**src/rtl/lcd_button_ctrl.sv**
```systemverilog
// rtl/lcd_button_ctrl.sv - front-panel button controller feeding config updates to the SPI LCD
//
// Synchronises and debounces the brightness and colour buttons, keeps the brightness,
// colour and screen-power shadow state, and offers coalesced config updates on a
// valid/ready handshake.
// Optional feature macro: BTN_AUTO_REPEAT_EN (colour auto-repeat while held).
//
// Ports:
//   clk, reset      system clock, synchronous active-high reset
//   bright_push     raw brightness button (active-high, asynchronous)
//   color_push      raw colour button (active-high, asynchronous)
//   screen_power    LCD supply enable
//   cfg_valid       config update offered
//   cfg_ready       SPI controller accepts the update
//   cfg_bright      brightness payload
//   cfg_color       colour payload
//   cfg_power       power payload
module lcd_button_ctrl #(
    parameter int DEBOUNCE_CYCLES   = 50_000,
    parameter int LONG_PRESS_CYCLES = 24_000_000,
    parameter int BRIGHT_LEVELS     = 8,
    parameter int COLOR_COUNT       = 4,
    parameter int REPEAT_CYCLES     = 6_000_000
) (
    input  logic                             clk,
    input  logic                             reset,
    input  logic                             bright_push,
    input  logic                             color_push,
    output logic                             screen_power,
    output logic                             cfg_valid,
    input  logic                             cfg_ready,
    output logic [$clog2(BRIGHT_LEVELS)-1:0] cfg_bright,
    output logic [$clog2(COLOR_COUNT)-1:0]   cfg_color,
    output logic                             cfg_power
);
    localparam int BW = $clog2(BRIGHT_LEVELS);
    localparam int CW = $clog2(COLOR_COUNT);
    localparam int DW = $clog2(DEBOUNCE_CYCLES);
    localparam int HW = $clog2(LONG_PRESS_CYCLES);

    typedef enum logic [1:0] {BOOT, IDLE, SEND} state_t;

    // Index 0 = bright, index 1 = colour
    logic [1:0]    raw, sync1, sync2, db, db_q;
    logic [DW-1:0] deb_cnt [2];

    assign raw = {color_push, bright_push};

    always_ff @(posedge clk) begin
        if (reset) begin
            sync1 <= '0;
            sync2 <= '0;
            db    <= '0;
            db_q  <= '0;
            for (int i = 0; i < 2; i++) deb_cnt[i] <= '0;
        end else begin
            sync1 <= raw;
            sync2 <= sync1;
            db_q  <= db;
            for (int i = 0; i < 2; i++) begin
                if (sync2[i] == db[i]) begin
                    deb_cnt[i] <= '0;
                end else if (deb_cnt[i] == DW'(DEBOUNCE_CYCLES - 1)) begin
                    db[i]      <= ~db[i];
                    deb_cnt[i] <= '0;
                end else begin
                    deb_cnt[i] <= deb_cnt[i] + DW'(1);
                end
            end
        end
    end

    logic b_rel, c_press;
    assign b_rel   = ~db[0] & db_q[0];
    assign c_press = db[1] & ~db_q[1];

    // Bright hold: the long-press event fires once and suppresses the following release
    logic [HW-1:0] b_hold;
    logic          b_long_done, b_long, b_short;

    assign b_long  = db[0] & ~b_long_done & (b_hold == HW'(LONG_PRESS_CYCLES - 1));
    assign b_short = b_rel & ~b_long_done;

    always_ff @(posedge clk) begin
        if (reset || !db[0]) begin
            b_hold      <= '0;
            b_long_done <= 1'b0;
        end else begin
            if (b_hold != HW'(LONG_PRESS_CYCLES - 1)) b_hold <= b_hold + HW'(1);
            if (b_long) b_long_done <= 1'b1;
        end
    end

    logic c_step;
`ifdef BTN_AUTO_REPEAT_EN
    localparam int RW = $clog2(REPEAT_CYCLES);
    logic [HW-1:0] c_hold;
    logic [RW-1:0] rep_cnt;
    logic          c_long, c_long_fire, c_rep_fire;

    assign c_long_fire = db[1] & ~c_long & (c_hold == HW'(LONG_PRESS_CYCLES - 1));
    assign c_rep_fire  = db[1] & c_long & (rep_cnt == RW'(REPEAT_CYCLES - 1));
    assign c_step      = c_press | c_long_fire | c_rep_fire;

    always_ff @(posedge clk) begin
        if (reset || !db[1]) begin
            c_hold  <= '0;
            c_long  <= 1'b0;
            rep_cnt <= '0;
        end else begin
            if (c_hold != HW'(LONG_PRESS_CYCLES - 1)) c_hold <= c_hold + HW'(1);
            if (c_long_fire) begin
                c_long  <= 1'b1;
                rep_cnt <= '0;
            end else if (c_long) begin
                rep_cnt <= c_rep_fire ? '0 : rep_cnt + RW'(1);
            end
        end
    end
`else
    assign c_step = c_press;
`endif

    // Shadow state; with power off only the bright long press gets through
    logic [BW-1:0] sh_bright;
    logic [CW-1:0] sh_color;
    logic          sh_power, sh_chg, apply_any;

    assign apply_any    = b_long | (sh_power & (b_short | c_step));
    assign screen_power = sh_power;

    always_ff @(posedge clk) begin
        if (reset) begin
            sh_bright <= BW'(BRIGHT_LEVELS - 1);
            sh_color  <= '0;
            sh_power  <= 1'b1;
            sh_chg    <= 1'b0;
        end else begin
            sh_chg <= apply_any;
            if (b_long) sh_power <= ~sh_power;
            if (sh_power && b_short) sh_bright <= sh_bright + BW'(1);
            if (sh_power && c_step)  sh_color  <= sh_color + CW'(1);
        end
    end

    // Update FSM: coalesces changes, last value wins
    state_t state, state_nxt;
    logic   dirty, dirty_nxt, load;

    always_comb begin
        state_nxt = state;
        dirty_nxt = dirty;
        load      = 1'b0;
        case (state)
            BOOT: begin
                state_nxt = SEND;
                load      = 1'b1;
                dirty_nxt = 1'b0;
            end
            IDLE: begin
                if (sh_chg) begin
                    state_nxt = SEND;
                    load      = 1'b1;
                end
            end
            SEND: begin
                if (cfg_ready) begin
                    if (dirty || sh_chg) begin
                        load      = 1'b1;
                        dirty_nxt = 1'b0;
                    end else begin
                        state_nxt = IDLE;
                    end
                end else if (sh_chg) begin
                    dirty_nxt = 1'b1;
                end
            end
            default: state_nxt = BOOT;
        endcase
    end

    always_ff @(posedge clk) begin
        if (reset) begin
            state      <= BOOT;
            dirty      <= 1'b0;
            cfg_bright <= BW'(BRIGHT_LEVELS - 1);
            cfg_color  <= '0;
            cfg_power  <= 1'b1;
        end else begin
            state <= state_nxt;
            dirty <= dirty_nxt;
            if (load) begin
                cfg_bright <= sh_bright;
                cfg_color  <= sh_color;
                cfg_power  <= sh_power;
            end
        end
    end

    assign cfg_valid = (state == SEND);

endmodule

```
**config.mk**
```make
export PLATFORM = asap7
export DESIGN_NAME = lcd_button_ctrl
export DESIGN_NICKNAME = d
export VERILOG_FILES = /design/src/rtl/lcd_button_ctrl.sv
export SDC_FILE = /design/constraint.sdc
export NUM_CORES = 1
export LEC_CHECK = 0
export ABC_AREA = 1
export BUFFER_PORTS_ARGS = -buffer_cell BUFx2_ASAP7_75t_R
export CAP_MARGIN = 10
export CORE_MARGIN = 2.5
export CORE_UTILIZATION = 45
export CORNER = BC
export DETAILED_ROUTE_END_ITERATION = 6
export GPL_ROUTABILITY_DRIVEN = 0
export SETUP_SLACK_MARGIN = 5.0
export SYNTH_ARGS = -nofsm -noshare
export SYNTH_HDL_FRONTEND = slang
export SYNTH_SLANG_ARGS = --single-unit
```
**constraint.sdc**
```tcl
# times in ps, capacitances in fF
create_clock -name clk -period 250 [get_ports clk]
set_clock_uncertainty 15 [all_clocks]
set_input_delay 12.5 -clock clk [delete_from_list [all_inputs] [get_ports clk]]
set_output_delay 12.5 -clock clk [all_outputs]
set_load 5 [all_outputs]
```
**asap7_excerpts/config.mk**
```make
# Excerpt of asap7/config.mk
# A value set with ?= is a default, which the design's own settings replace.
export DONT_USE_CELLS          = *x1p*_ASAP7* *xp*_ASAP7*
export DONT_USE_CELLS          += SDF* ICG*
export IO_PLACER_H             ?= M4
export IO_PLACER_V             ?= M5
export MIN_ROUTING_LAYER       ?= M2
export MIN_CLK_ROUTING_LAYER   ?= M4
export MAX_ROUTING_LAYER       ?= M7
```
**asap7_excerpts/tech.lef**
```lef
# Excerpt of asap7/lef/asap7_tech_1x_201209.lef
LAYER M1
  TYPE ROUTING ;
  DIRECTION VERTICAL ;
  PITCH 0.036 ;
  WIDTH 0.018 ;
END M1
LAYER M2
  TYPE ROUTING ;
  DIRECTION HORIZONTAL ;
  WIDTH 0.018 ;
  PITCH 0.045 0.036 ;
END M2
LAYER M3
  TYPE ROUTING ;
  DIRECTION VERTICAL ;
  PITCH 0.036 ;
  WIDTH 0.018 ;
END M3
LAYER M4
  TYPE ROUTING ;
  DIRECTION HORIZONTAL ;
  PITCH 0.048 ;
  WIDTH 0.024 ;
END M4
LAYER M5
  TYPE ROUTING ;
  DIRECTION VERTICAL ;
  PITCH 0.048 ;
  WIDTH 0.024 ;
END M5
LAYER M6
  TYPE ROUTING ;
  DIRECTION HORIZONTAL ;
  PITCH 0.064 ;
  WIDTH 0.032 ;
END M6
LAYER M7
  TYPE ROUTING ;
  DIRECTION VERTICAL ;
  PITCH 0.064 ;
  WIDTH 0.032 ;
  TYPE ROUTING ;
  DIRECTION VERTICAL ;
END M7
# Excerpt of asap7/lef/asap7sc7p5t_28_R_1x_220121a.lef
SITE asap7sc7p5t
  CLASS CORE ;
  SIZE 0.054 BY 0.270 ;
END asap7sc7p5t
```
**asap7_excerpts/setRC.tcl**
```tcl
# Excerpt of asap7/setRC.tcl
# Resistance in kohm and capacitance in fF, per um of wire. Final timing uses extracted values instead.
set_layer_rc -layer M2 -resistance 4.62311E-02 -capacitance 1.84542E-01
set_layer_rc -layer M3 -resistance 3.63251E-02 -capacitance 1.53955E-01
set_layer_rc -layer M4 -resistance 2.03083E-02 -capacitance 1.89434E-01
set_layer_rc -layer M5 -resistance 1.93005E-02 -capacitance 1.71593E-01
set_layer_rc -layer M6 -resistance 1.18619E-02 -capacitance 1.76146E-01
set_layer_rc -layer M7 -resistance 1.25311E-02 -capacitance 1.47030E-01
set_wire_rc -signal -resistance 3.23151E-02 -capacitance 1.73323E-01
set_wire_rc -clock -resistance 5.13971E-02 -capacitance 1.44549E-01
```
**asap7_excerpts/cells.lib**
```liberty
/* Excerpt of the cell library that the flow read, with its values unchanged. Cells: for some kinds
   of gate, the type with the most total area after synthesis of run 1. Some cells of the worst
   setup path after synthesis of run 1 are included. Delay tables are given for some arcs of that
   path. All files have the units and conditions of the first. Other cells, attributes and tables
   are omitted. */
/* asap7/lib/NLDM/asap7sc7p5t_INVBUF_RVT_FF_nldm_220122.lib.gz */
library (asap7sc7p5t_INVBUF_RVT_FF_nldm_211120) {
  delay_model : table_lookup;
  capacitive_load_unit (1,ff);
  leakage_power_unit : "1pW";
  time_unit : "1ps";
  voltage_unit : "1V";
  input_threshold_pct_fall : 50;
  input_threshold_pct_rise : 50;
  nom_temperature : 0;
  nom_voltage : 0.77;
  output_threshold_pct_fall : 50;
  output_threshold_pct_rise : 50;
  slew_lower_threshold_pct_fall : 10;
  slew_lower_threshold_pct_rise : 10;
  slew_upper_threshold_pct_fall : 90;
  slew_upper_threshold_pct_rise : 90;
  operating_conditions (PVT_0P77V_0C) {
    process : 1;
    temperature : 0;
    voltage : 0.77;
  }
  cell (INVx1_ASAP7_75t_R) {
    area : 0.04374;
    leakage_power () {
      value : 32.6162;
    }
    pin (Y) {
      direction : output;
      function : "!A";
    }
    pin (A) {
      direction : input;
      capacitance : 0.683716;
      rise_capacitance : 0.683678;
      fall_capacitance : 0.683716;
    }
  }
}
/* asap7/lib/NLDM/asap7sc7p5t_SIMPLE_RVT_FF_nldm_211120.lib.gz */
library (asap7sc7p5t_SIMPLE_RVT_FF_nldm_250407) {
  lu_table_template (delay_template_7x7) {
    variable_1 : input_net_transition;
    variable_2 : total_output_net_capacitance;
  }
  cell (NAND2x1_ASAP7_75t_R) {
    area : 0.08748;
    cell_leakage_power : 73.0228;
    leakage_power () {
      value : 73.0228;
    }
    pin (Y) {
      direction : output;
      function : "(!A) + (!B)";
    }
    pin (A) {
      direction : input;
      capacitance : 1.07898;
      rise_capacitance : 1.07898;
      fall_capacitance : 1.04531;
    }
    pin (B) {
      direction : input;
      capacitance : 1.08055;
      rise_capacitance : 1.07894;
      fall_capacitance : 1.08055;
    }
  }
  cell (NAND2x2_ASAP7_75t_R) {
    area : 0.1458;
    pin (Y) {
      direction : output;
      function : "(!A) + (!B)";
      timing () {
        related_pin : "B";
        timing_sense : negative_unate;
        timing_type : combinational;
        cell_rise (delay_template_7x7) {
          index_1 ("5, 10, 20, 40, 80, 160, 320");
          index_2 ("1.44, 2.88, 5.76, 11.52, 23.04, 46.08, 92.16");
          values ( \
            "6.34255, 8.44249, 12.4331, 20.1678, 35.4578, 65.9191, 126.773", \
            "7.92297, 10.0419, 14.0515, 21.8378, 37.182, 67.673, 128.519", \
            "10.1703, 12.9648, 17.418, 25.23, 40.6147, 71.1516, 132.055", \
            "13.4707, 17.103, 22.9483, 32.1045, 47.5638, 78.1597, 139.102", \
            "18.4065, 23.1983, 30.8732, 42.9056, 61.3501, 92.3147, 153.208", \
            "26.0384, 32.2279, 42.4121, 58.3301, 82.613, 119.963, 181.664", \
            "38.362, 46.5426, 59.8287, 80.7345, 113.105, 162.384, 237.035" \
          );
        }
      }
    }
    pin (A) {
      direction : input;
      capacitance : 2.09909;
      rise_capacitance : 2.09909;
      fall_capacitance : 2.03619;
    }
    pin (B) {
      direction : input;
      capacitance : 2.22176;
      rise_capacitance : 2.21795;
      fall_capacitance : 2.22176;
    }
  }
  cell (NOR2x1_ASAP7_75t_R) {
    area : 0.08748;
    cell_leakage_power : 45.8729;
    leakage_power () {
      value : 45.8729;
    }
    pin (Y) {
      direction : output;
      function : "(!A * !B)";
    }
    pin (A) {
      direction : input;
      capacitance : 1.08944;
      rise_capacitance : 1.05275;
      fall_capacitance : 1.08944;
    }
    pin (B) {
      direction : input;
      capacitance : 1.10419;
      rise_capacitance : 1.10419;
      fall_capacitance : 1.10223;
    }
  }
  cell (NOR2x2_ASAP7_75t_R) {
    area : 0.1458;
    pin (Y) {
      direction : output;
      function : "(!A * !B)";
      timing () {
        related_pin : "A";
        timing_sense : negative_unate;
        timing_type : combinational;
        cell_fall (delay_template_7x7) {
          index_1 ("5, 10, 20, 40, 80, 160, 320");
          index_2 ("1.44, 2.88, 5.76, 11.52, 23.04, 46.08, 92.16");
          values ( \
            "6.93264, 8.73211, 12.1946, 18.9811, 32.4361, 59.2911, 112.931", \
            "8.44666, 10.2645, 13.7471, 20.5541, 34.041, 60.8854, 114.546", \
            "10.7156, 13.02, 16.8879, 23.7455, 37.2477, 64.1424, 117.774", \
            "13.7775, 16.8085, 21.8272, 29.9906, 43.7167, 70.5953, 124.258", \
            "17.9366, 21.8517, 28.4557, 39.1611, 55.9979, 83.5882, 137.283", \
            "23.6692, 28.6913, 37.2894, 51.4539, 73.5418, 107.884, 163.325", \
            "31.7071, 38.2692, 49.5177, 67.7089, 96.9505, 142.348, 211.687" \
          );
        }
      }
    }
    pin (A) {
      direction : input;
      capacitance : 2.10831;
      rise_capacitance : 2.03878;
      fall_capacitance : 2.10831;
    }
    pin (B) {
      direction : input;
      capacitance : 2.22658;
      rise_capacitance : 2.22658;
      fall_capacitance : 2.22236;
    }
  }
}
/* asap7/lib/NLDM/asap7sc7p5t_SEQ_RVT_FF_nldm_220123.lib */
library (asap7sc7p5t_SEQ_RVT_FF_nldm_220123) {
  lu_table_template (delay_template_7x7) {
    variable_1 : input_net_transition;
    variable_2 : total_output_net_capacitance;
  }
  cell (DFFHQNx1_ASAP7_75t_R) {
    area : 0.2916;
    leakage_power () {
      value : 150.698;
    }
    pin (QN) {
      direction : output;
      function : "IQN";
      timing () {
        related_pin : "CLK";
        timing_sense : non_unate;
        timing_type : rising_edge;
        cell_rise (delay_template_7x7) {
          index_1 ("5, 10, 20, 40, 80, 160, 320");
          index_2 ("0.72, 1.44, 2.88, 5.76, 11.52, 23.04, 46.08");
          values ( \
            "33.7549, 37.0862, 42.5329, 51.6495, 67.6078, 98.0141, 158.312", \
            "35.3278, 38.6193, 44.0722, 53.2093, 69.1807, 99.5755, 159.863", \
            "37.8917, 41.225, 46.6707, 55.7888, 71.7458, 102.15, 162.447", \
            "41.5975, 44.9369, 50.3807, 59.4977, 75.4545, 105.863, 166.15", \
            "46.4214, 49.7606, 55.2055, 64.3239, 80.2705, 110.691, 170.977", \
            "52.6827, 56.0193, 61.4665, 70.5944, 86.5556, 116.977, 177.287", \
            "60.1412, 63.481, 68.9239, 78.0464, 94.0076, 124.42, 184.711" \
          );
        }
      }
    }
    pin (CLK) {
      direction : input;
      capacitance : 0.52201;
      rise_capacitance : 0.517449;
      fall_capacitance : 0.52201;
    }
    pin (D) {
      direction : input;
      capacitance : 0.62135;
      rise_capacitance : 0.62135;
      fall_capacitance : 0.619256;
    }
    ff (IQN,IQNN) {
      clocked_on : "CLK";
      next_state : "!D";
    }
  }
}
```
### Yosys cells after proc, flatten, opt, wreduce, memory -nomap -nowiden

Memory sizes are Yosys's and may differ from the RTL's.
Cells that the tools add are included.

| storage, ports and cells | value |
|---|---|
| register bits after elaboration | 50 |
| memory bits (writable) | 32 |
| input port bits | 5 |
| output and inout port bits | 8 |
| logic and storage cells | 109 |
| memories kept | 1 |

Memories:

| memory | depth | bits a word | read ports | clocked after memory_dff | write ports | line | text |
|---|---|---|---|---|---|---|---|
| deb_cnt | 2 | 16 | 2 | 0 | 2 | 45 | `logic [DW-1:0] deb_cnt [2];` |

| operators by class | value |
|---|---|
| add/subtract/negate cells | 5 |
| eq/ne operators | 13 |
| multiplexer cells | 42 |
| bitwise gates (word level) | 21 |
| reductions and logical operators | 11 |

Operators by type and width:

| cell | number |
|---|---|
| two-way mux 16 bit | 6 |
| adder 16 x 1 -> 16 bit, second input constant | 2 |
| == test 16 bit, second input constant | 2 |
| two-way mux 1 bit | 30 |
| adder 25 x 1 -> 25 bit, second input constant | 1 |
| == test 25 bit, second input constant | 1 |
| inequality test 25 bit, second input constant | 1 |
| bitwise OR 1 bit | 8 |
| NOT 1 bit | 7 |
| bitwise AND 1 bit | 6 |
| two-way mux 2 bit | 3 |
| one-hot mux 2 bit (3 select lines) | 1 |
| AND reduction 3 bit | 2 |
| inequality test 2 bit, second input constant | 2 |
| AND reduction 2 bit | 2 |
| adder 3 x 1 -> 3 bit, second input constant | 1 |
| inequality test 3 x 1 -> 1 bit, second input constant | 1 |
| inequality test 3 x 2 -> 1 bit, second input constant | 1 |
| one-hot mux 1 bit (3 select lines) | 1 |
| adder 2 x 1 -> 2 bit, second input constant | 1 |
| == test 1 bit | 2 |
| == test 2 x 1 -> 1 bit, second input constant | 1 |
| == test 2 bit, second input constant | 1 |
| logical AND 1 bit | 2 |
| 6 further kinds | 7 |

### Logic depth before layout (Yosys ltp)

Gate-level depths: netlist of run 1.

| logic depth | value |
|---|---|
| depth after elaboration | 7 |
| mapped depth | 9 |

### Worst setup path after synthesis of run 1

No wires, ideal clock.

| timing path | value |
|---|---|
| path type | register to register |
| start point | register b_hold[0] |
| end point | register b_hold[17] |
| library setup time | 15.2 ps |
| arrival | 172.0 ps |
| required time | 219.8 ps |
| slack | 47.8 ps |
| cell stages (with the launch flop) | 8 |
| buffers on the path | 0 |
| period minus slack after synthesis | 202.2 ps |
| cells stage by stage | DFFHQNx1 NOR2x2 NAND2x2 NOR3x2 NAND2x2 NOR2x2 NAND2x2 AND3x2 |

| on the way | value |
|---|---|
| word-level cells in the longest chain between the ends | 1 |

Ends and longest elaborated chain:

| what | line | text |
|---|---|---|
| start: declaration | 78 | `logic [HW-1:0] b_hold;` |
| start signal: assignment | 89 | `if (b_hold != HW'(LONG_PRESS_CYCLES - 1)) b_hold <= b_hold + HW'(1);` |
| adder 25 x 1 -> 25 bit or inequality test 25 bit (tied branches) | 89 |  |

Several ways; a longest one is shown, not always the timed one.
A chain may end at the register's enable or synchronous reset.

### Worst setup path after layout of run 1

| timing path | value |
|---|---|
| start point | register b_hold[9] |
| end point | register b_hold[17] |

The elaborated chain is that of the path after synthesis.

### Use of the excerpt's cells after synthesis of run 1

Cells by type:

| cell type | number | total area (sq um) |
|---|---|---|
| DFFHQNx1 | 82 | 23.911 |
| NOR2x1 | 54 | 4.724 |
| NAND2x1 | 40 | 3.499 |
| INVx1 | 75 | 3.280 |
| NAND2x2 | 6 | 0.875 |
| NOR2x2 | 6 | 0.875 |
| types not in the excerpt (21) | 206 | 22.439 |
| all cells | 469 | 59.603 |

### Worst setup path after synthesis of run 1, arc by arc

No wires, ideal clock.

| start of the path | value |
|---|---|
| path type | register to register |
| clock arrival at the launching flip-flop | 0.0 ps |

Arc by arc:

| cell type | pins | transitions | input slew (ps) | fanout | load (fF) | cell delay (ps) | output arrival (ps) |
|---|---|---|---|---|---|---|---|
| DFFHQNx1 | CLK to QN | rise to rise | 0.0 | 3 | 3.76 | 43.8 | 43.8 |
| NOR2x2 | A to Y | rise to fall | 30.8 | 4 | 4.71 | 17.9 | 61.7 |
| NAND2x2 | A to Y | fall to rise | 20.9 | 5 | 6.76 | 20.4 | 82.1 |
| NOR3x2 | A to Y | rise to fall | 27.3 | 9 | 11.83 | 26.5 | 108.6 |
| NAND2x2 | B to Y | fall to rise | 39.9 | 4 | 4.57 | 20.5 | 129.1 |
| NOR2x2 | B to Y | rise to fall | 24.1 | 2 | 3.31 | 12.9 | 142.0 |
| NAND2x2 | B to Y | fall to rise | 14.5 | 2 | 1.74 | 9.4 | 151.4 |
| AND3x2 | A to Y | rise to rise | 14.4 | 1 | 0.62 | 20.6 | 172.0 |

| at the end point | value |
|---|---|
| arrival | 172.0 ps |
| required time | 219.8 ps |
| slack | 47.8 ps |

==> out/qor.csv, run 1 <==
stage,metric,value,unit
logic_synthesis,YS warnings,1,
global_routing,GRT overflow,0,
logic_synthesis,Synth area leaders,"DFFHQNx1 (40%), NOR2x1 (7.9%), NAND2x1 (5.9%)",
logic_synthesis,Synth area leader,DFFHQNx1,
detailed_routing,M4 wire len,44,um
detailed_routing,final wirelength,868,um
clocking,CTS tree,built,
timing,Hold WS,6.84,ps
finish,antenna cells,0,
logic_synthesis,Synth cell types,27,
clocking,worst skew pair latency,48,ps
placement,number of port buffers,12,
clocking,clock root buffer,BUFx4,
detailed_routing,Final ANT Viol Nets,0,
worst_setup_path,"Top cell by count, worst path",NAND2x2,
detailed_routing,vias per cell,5.96,
worst_setup_path,CP Launch Type,flop,
worst_setup_path,Worst setup EP type,flop,
worst_setup_path,worst-path cell chain,"NOR2x1, NAND2x1, NOR3x2, NAND2x2, NOR2x2, NAND2x2, AND3x2",
die,Die H,16.5,um
logic_synthesis,"count leader, synth",DFFHQNx1,
finish,Layout area overhead,10.5,%
clocking,Clock Path Buffers,2,
finish,# nets final,513,
die,initial core utilization,47.0,%
logic_synthesis,Cells after Synth,469,
power_and_ir_drop,Power Density,13900,nW/um2
timing,FMAX,4690,MHz
finish,share of layout cells above drive strength 1,24.6,%
global_routing,All-Layer GR Usage,4.22,%
placement,placed insts,562,
die,Top Ports,13,
clocking,Worst-path clk slew,19,ps
timing,"Hold Vio Cnt, Final",0,
logic_synthesis,ys flop type,DFFHQNx1,
logic_synthesis,"flops & latches, synth",82,
placement,post-DP HPWL,653,um
worst_setup_path,Worst EP arrival,239,ps
die,Rows,41,
worst_setup_path,CP Max Fanout,9,
logic_synthesis,Synth async-reset ratio,0,%
timing,min Tclk post-route,213,ps
power_and_ir_drop,maximum vdd drop,4880,uV
timing,Setup TNS Final,0,ps
logic_synthesis,Post-Syn Area,59.6,um2
detailed_routing,drt drc,0,
logic_synthesis,Mean Syn Cell Area,0.127,um2
detailed_routing,wire length on M2,400,um
worst_setup_path,Worst EP required,276,ps
global_routing,global-route wire length before repair,1.52,mm
timing,final setup fails,0,
flow_run,number of max-cap violations,0,
logic_synthesis,Syn Nets,474,
power_and_ir_drop,total power,0.913,mW
placement,Post-DP Area,62.8,um2
clocking,Post-CTS Repair Setup Buffers,0,
timing,headroom to the max-slew limit,73.4,%
worst_setup_path,Reg2Reg Setup Slack,37,ps
power_and_ir_drop,P_leak,38.7,nW
logic_synthesis,post-synth top area share,40.1,%
finish,final core occ,52.0,%
worst_hold_path,Hold Path Class,in -> reg,
worst_setup_path,Top Family by Delay on Critical Path,simple AND/OR/NAND/NOR gates,
timing,slew at the pin with the worst max-slew slack,85.1,ps
worst_setup_path,Crit-path slowest cell,DFFHQNx1,
clocking,H-tree depth,3,
timing,Final Max Slew Viols,0,
die,die width,16.5,um
worst_setup_path,Crit Path Category,reg -> reg,
worst_setup_path,"slowest stage delay, CP",56,ps
status,outcome,"finished, final reports clean",
placement,"worst slack, placed",35.3,ps
global_routing,via count of the first global-routing pass,3540,
detailed_routing,drt first pass iters,2,
detailed_routing,vias,3546,
timing,RSZ-0062 raised after global routing,false,
logic_synthesis,synth cell count leaders,"DFFHQNx1 (82), INVx1 (75), NOR2x1 (54)",
detailed_routing,routed len/inst,1.46,um
timing,PnR worst setup slack,36.6,ps
global_routing,pin count of the biggest net entering global routing,17,
finish,post-route design area,65.8,um2
logic_synthesis,sequential fraction of the synthesis area,40.1,%
timing,final period utilization,85.4,%
worst_setup_path,WP buf/inv,0,
finish,Post-Layout Cell Count,595,
die,core region area,127,um2
detailed_routing,M3 WL,407,um
clocking,Num CTS Buffers,9,
detailed_routing,DRT iter0 DRCs,54,
detailed_routing,uppermost routed layer,M5,
die,Die Area,273,um2
clocking,# clock sinks,82,
power by group:
group / leakage, nW / total [mW] / switching, mW / internal (mW)
registers: 13.2 / 0.508 / 0.00420 / 0.503
logic: 24.1 / 0.0643 / 0.0367 / 0.0276
clock network: 1.46 / 0.341 / 0.176 / 0.165
final timing paths:
kind                    from          to  cells after the start
setup / recovery   b_hold[9]  b_hold[17]                      7
hold reg to reg     sync1[1]    sync2[1]                      1
hold / removal    color_push    sync1[1]                      6
setup reg to reg   b_hold[9]  b_hold[17]                      7
worst min-delay path, stage by stage:
cell and delay [ps]:
BUFx2 10, BUFx2 12, BUFx2 12, BUFx2 12, AND2x2 12, BUFx2 12
repair_timing:
item | CTS | global route
hold buffers | 17 | 0
gates resized for setup | 0 | 0
hold endpoints to repair | 22 | 0
flip-flops by register name, summed over array words and instances (netlist names), 2 cells and up:
register / flops
cfg_bright: 3
sh_color: 2
sync2: 2
sh_bright: 3
deb_cnt: 32
b_hold: 25
cfg_color: 2
sync1: 2
state: 2
db_q: 2
db: 2
layout by cell type (no fill, tap or decap), drive strengths merged:
cell type,count
BUF,48
XNOR2,3
AND2,28
NOR3,6
OR3,4
AOI21,22
OA21,14
OR4,7
AO21,27
AND4,9
OAI21,15
INV,80
NAND3,13
XOR2,12
NOR2,60
AND3,37
NAND2,46
DFFHQN,82
layer usage:
layer  vias up  global-route usage, %
M1        1571                      -
M2        1901                   9.37
M3          62                   8.21
M4          12                   1.93
M5           0                   1.05
M6           0                      0
M7           -                      0
cells by family after synthesis:
family	after synthesis	share of synthesized area, %
and+or+nand+nor	210	35.5
buffers and inverters	84	6.75
DFF	82	40.1
AOI/OAI and AO/OA	78	13.6
xor gates and xnor gates	15	4.04
cell type report:
cell class | instances | area [um2]
clock buffer | 13 | 1.62
clock inverter | 3 | 0.219
fill | 668 | 60.9
inverter | 77 | 3.40
multi-input combinational | 303 | 31.7
sequential | 82 | 23.9
tap | 82 | 2.39
timing repair buffer | 35 | 2.64
(Power assumes the default switching activity.)
==> inputs of run 2 (changes only) <==
--- a/config.mk
+++ b/config.mk
@@ -13,6 +13,7 @@
 export CORNER = BC
 export DETAILED_ROUTE_END_ITERATION = 6
 export GPL_ROUTABILITY_DRIVEN = 0
+export PLACE_DENSITY = 0.65
 export SETUP_SLACK_MARGIN = 5.0
 export SYNTH_ARGS = -nofsm -noshare
 export SYNTH_HDL_FRONTEND = slang
==> run 2 against run 1 <==
Die area is the same. Sequential power is essentially flat. Design area shrank 0.55%. Clock power shrank 6.5%. First-iteration DRC count grew 5.6%. Critical path type unchanged. Largest cell class unchanged. Largest power group unchanged.
==> out/qor.csv, run 2 (synthesis results as in run 1) <==
stage,metric,value,unit
global_routing,M2 Track Usage GR,9.76,%
worst_setup_path,Worst EP required,275,ps
finish,antenna cells,0,
global_routing,routing usage on M4,1.16,%
worst_setup_path,Reg2Reg Setup Slack,37,ps
placement,post-DP HPWL,619,um
finish,area of the multi-input gates,31.7,um2
clocking,clock root buffer,BUFx4,
worst_setup_path,reg2reg path depth,7,
clocking,Post-CTS Repair Setup Buffers,0,
finish,final core occ,51.7,%
power_and_ir_drop,Power Density,13600,nW/um2
die,die width,16.5,um
finish,Layout area overhead,9.86,%
global_routing,global-route wire length before repair,1.47,mm
die,Rows,41,
die,Die H,16.5,um
power_and_ir_drop,maximum vdd drop,3940,uV
timing,slew at the pin with the worst max-slew slack,97.2,ps
timing,"Hold Vio Cnt, Final",0,
timing,headroom to the max-slew limit,69.6,%
die,initial core utilization,47.0,%
worst_setup_path,Worst setup startpoint,b_hold[4],
detailed_routing,routed len/inst,1.42,um
global_routing,GRT overflow,0,
timing,final setup fails,0,
detailed_routing,Final ANT Viol Nets,0,
worst_hold_path,Hold Path Class,in -> reg,
clocking,# clock sinks,82,
worst_setup_path,CP Max Fanout,9,
worst_setup_path,Critical R2R Launch,b_hold[4],
clocking,CTS tree,built,
worst_setup_path,Crit Path Category,reg -> reg,
global_routing,via count of the first global-routing pass,3436,
worst_setup_path,CP Launch Type,flop,
finish,register area,23.9,um2
worst_setup_path,worst-path cell chain,"NOR2x2, NAND2x1, NOR3x2, NAND2x2, NOR2x2, NAND2x2, AND3x2",
detailed_routing,vias per cell,5.95,
die,core region area,127,um2
worst_setup_path,Setup crit end,b_hold[17],
die,Die Area,273,um2
clocking,post-CTS sizing,0,
finish,Regs by FF count,"deb_cnt: 32 flops, b_hold: 25 flops",
finish,# nets final,510,
detailed_routing,drt drc,0,
global_routing,GR M3 Demand/Resource,7.19,%
placement,number of port buffers,12,
timing,Final Max Slew Viols,0,
clocking,Num CTS Buffers,9,
power_and_ir_drop,P_leak,38.4,nW
clocking,worst skew pair latency,48,ps
timing,min Tclk post-route,213,ps
worst_setup_path,Crit-path slowest cell,DFFHQNx1,
timing,Setup TNS Final,0,ps
global_routing,pin count of the biggest net entering global routing,17,
power_and_ir_drop,total power,0.890,mW
finish,"commonest cells after routing, fill and taps aside","DFFHQNx1 (82), INVx1 (75), NOR2x1 (54), NAND2x1 (40), AND3x1 (36)",
worst_setup_path,Worst setup EP type,flop,
finish,"most common cell after layout, fill and taps aside",DFFHQNx1,
detailed_routing,vias,3524,
finish,share of layout cells above drive strength 1,24.1,%
detailed_routing,final wirelength,840,um
clocking,Worst-path clk slew,19,ps
worst_setup_path,"slowest stage delay, CP",51,ps
detailed_routing,DRT iter0 DRCs,57,
status,outcome,"finished, final reports clean",
worst_setup_path,Worst EP arrival,238,ps
worst_setup_path,FF-to-FF End,b_hold[17],
global_routing,All-Layer GR Usage,4.02,%
finish,Reg with most FFs,deb_cnt,
global_routing,gr busiest metal,M2,
timing,RSZ-0062 raised after global routing,false,
die,Top Ports,13,
detailed_routing,drt first pass iters,3,
finish,Filler cells,684,
clocking,Clock Path Buffers,2,
finish,max reg flops,32,
timing,final period utilization,85.2,%
clocking,H-tree depth,3,
flow_run,number of max-cap violations,0,
timing,FMAX,4690,MHz
==> run 2: cell count changes in the layout (fill, tap and decap cells not counted), sizes merged <==
cell,previous run,this run
BUF,48,45
==> run 2: metrics by stage <==
| step | setup slack [ps] | instances | hold slack [ps] | cell area (um2) |
|---|---|---|---|---|
| finish | 36.9 | 592 | 2.45 | 65.5 |
| global route | 27.6 | 592 | 2.90 | 65.5 |
| CTS | 38.1 | 592 | 0.362 | 65.5 |
| detailed placement | 35.9 | 561 | 12.9 | 62.7 |
| global placement | 39.6 | 561 | 12.7 | 62.7 |
| floorplan | 47.8 | 469 | -0.347 | 59.6 |
==> run 2: cell type report <==
type                    instances  area share (%)
repair buffers                 32            3.67
multi-input cells             303            48.4
inverters                      77            5.19
clock buffers                  13            2.23
well taps                      82            3.65
flip-flops and latches         82            36.5
clock inverters                 3           0.379
==> run 2: critical path, delay by kind of cell, from the launching register on <==
kind             cells  cell delay, ps
DFF                  1              51
and+or+nand+nor      7             134
==> run 2: metal layers <==
layer,vias up,wire [um]
M7,-,0
M6,0,0
M5,0,20
M4,15,37
M3,61,380
M2,1883,402
M1,1565,-
==> run 2: where the power goes <==
group | switching [mW] | internal (mW) | total, mW | leakage, nW
clock | 0.175 | 0.144 | 0.319 | 1.31
sequential | 0.00424 | 0.503 | 0.508 | 13.2
combinational | 0.0363 | 0.0270 | 0.0633 | 23.8
total | 0.215 | 0.675 | 0.890 | 38.4
==> run 2: repair_timing <==
action / in CTS / in global routing
hold buffers: 15 / 0
hold endpoints to repair: 22 / 0
endpoints found under the setup margin: 0 / 0
==> run 2: how the worst min path moves through the flow <==
stage,startpoint,endpoint,slack (ps),cells past startpoint
final,reset,sh_chg,2,5
after global routing,cfg_ready,dirty,3,6
after CTS,reset,sh_chg,0.4,5
after detailed placement,bright_push,sync1[0],13,2
after global placement,bright_push,sync1[0],13,2
after floorplan,bright_push,sync1[0],-0.3,1
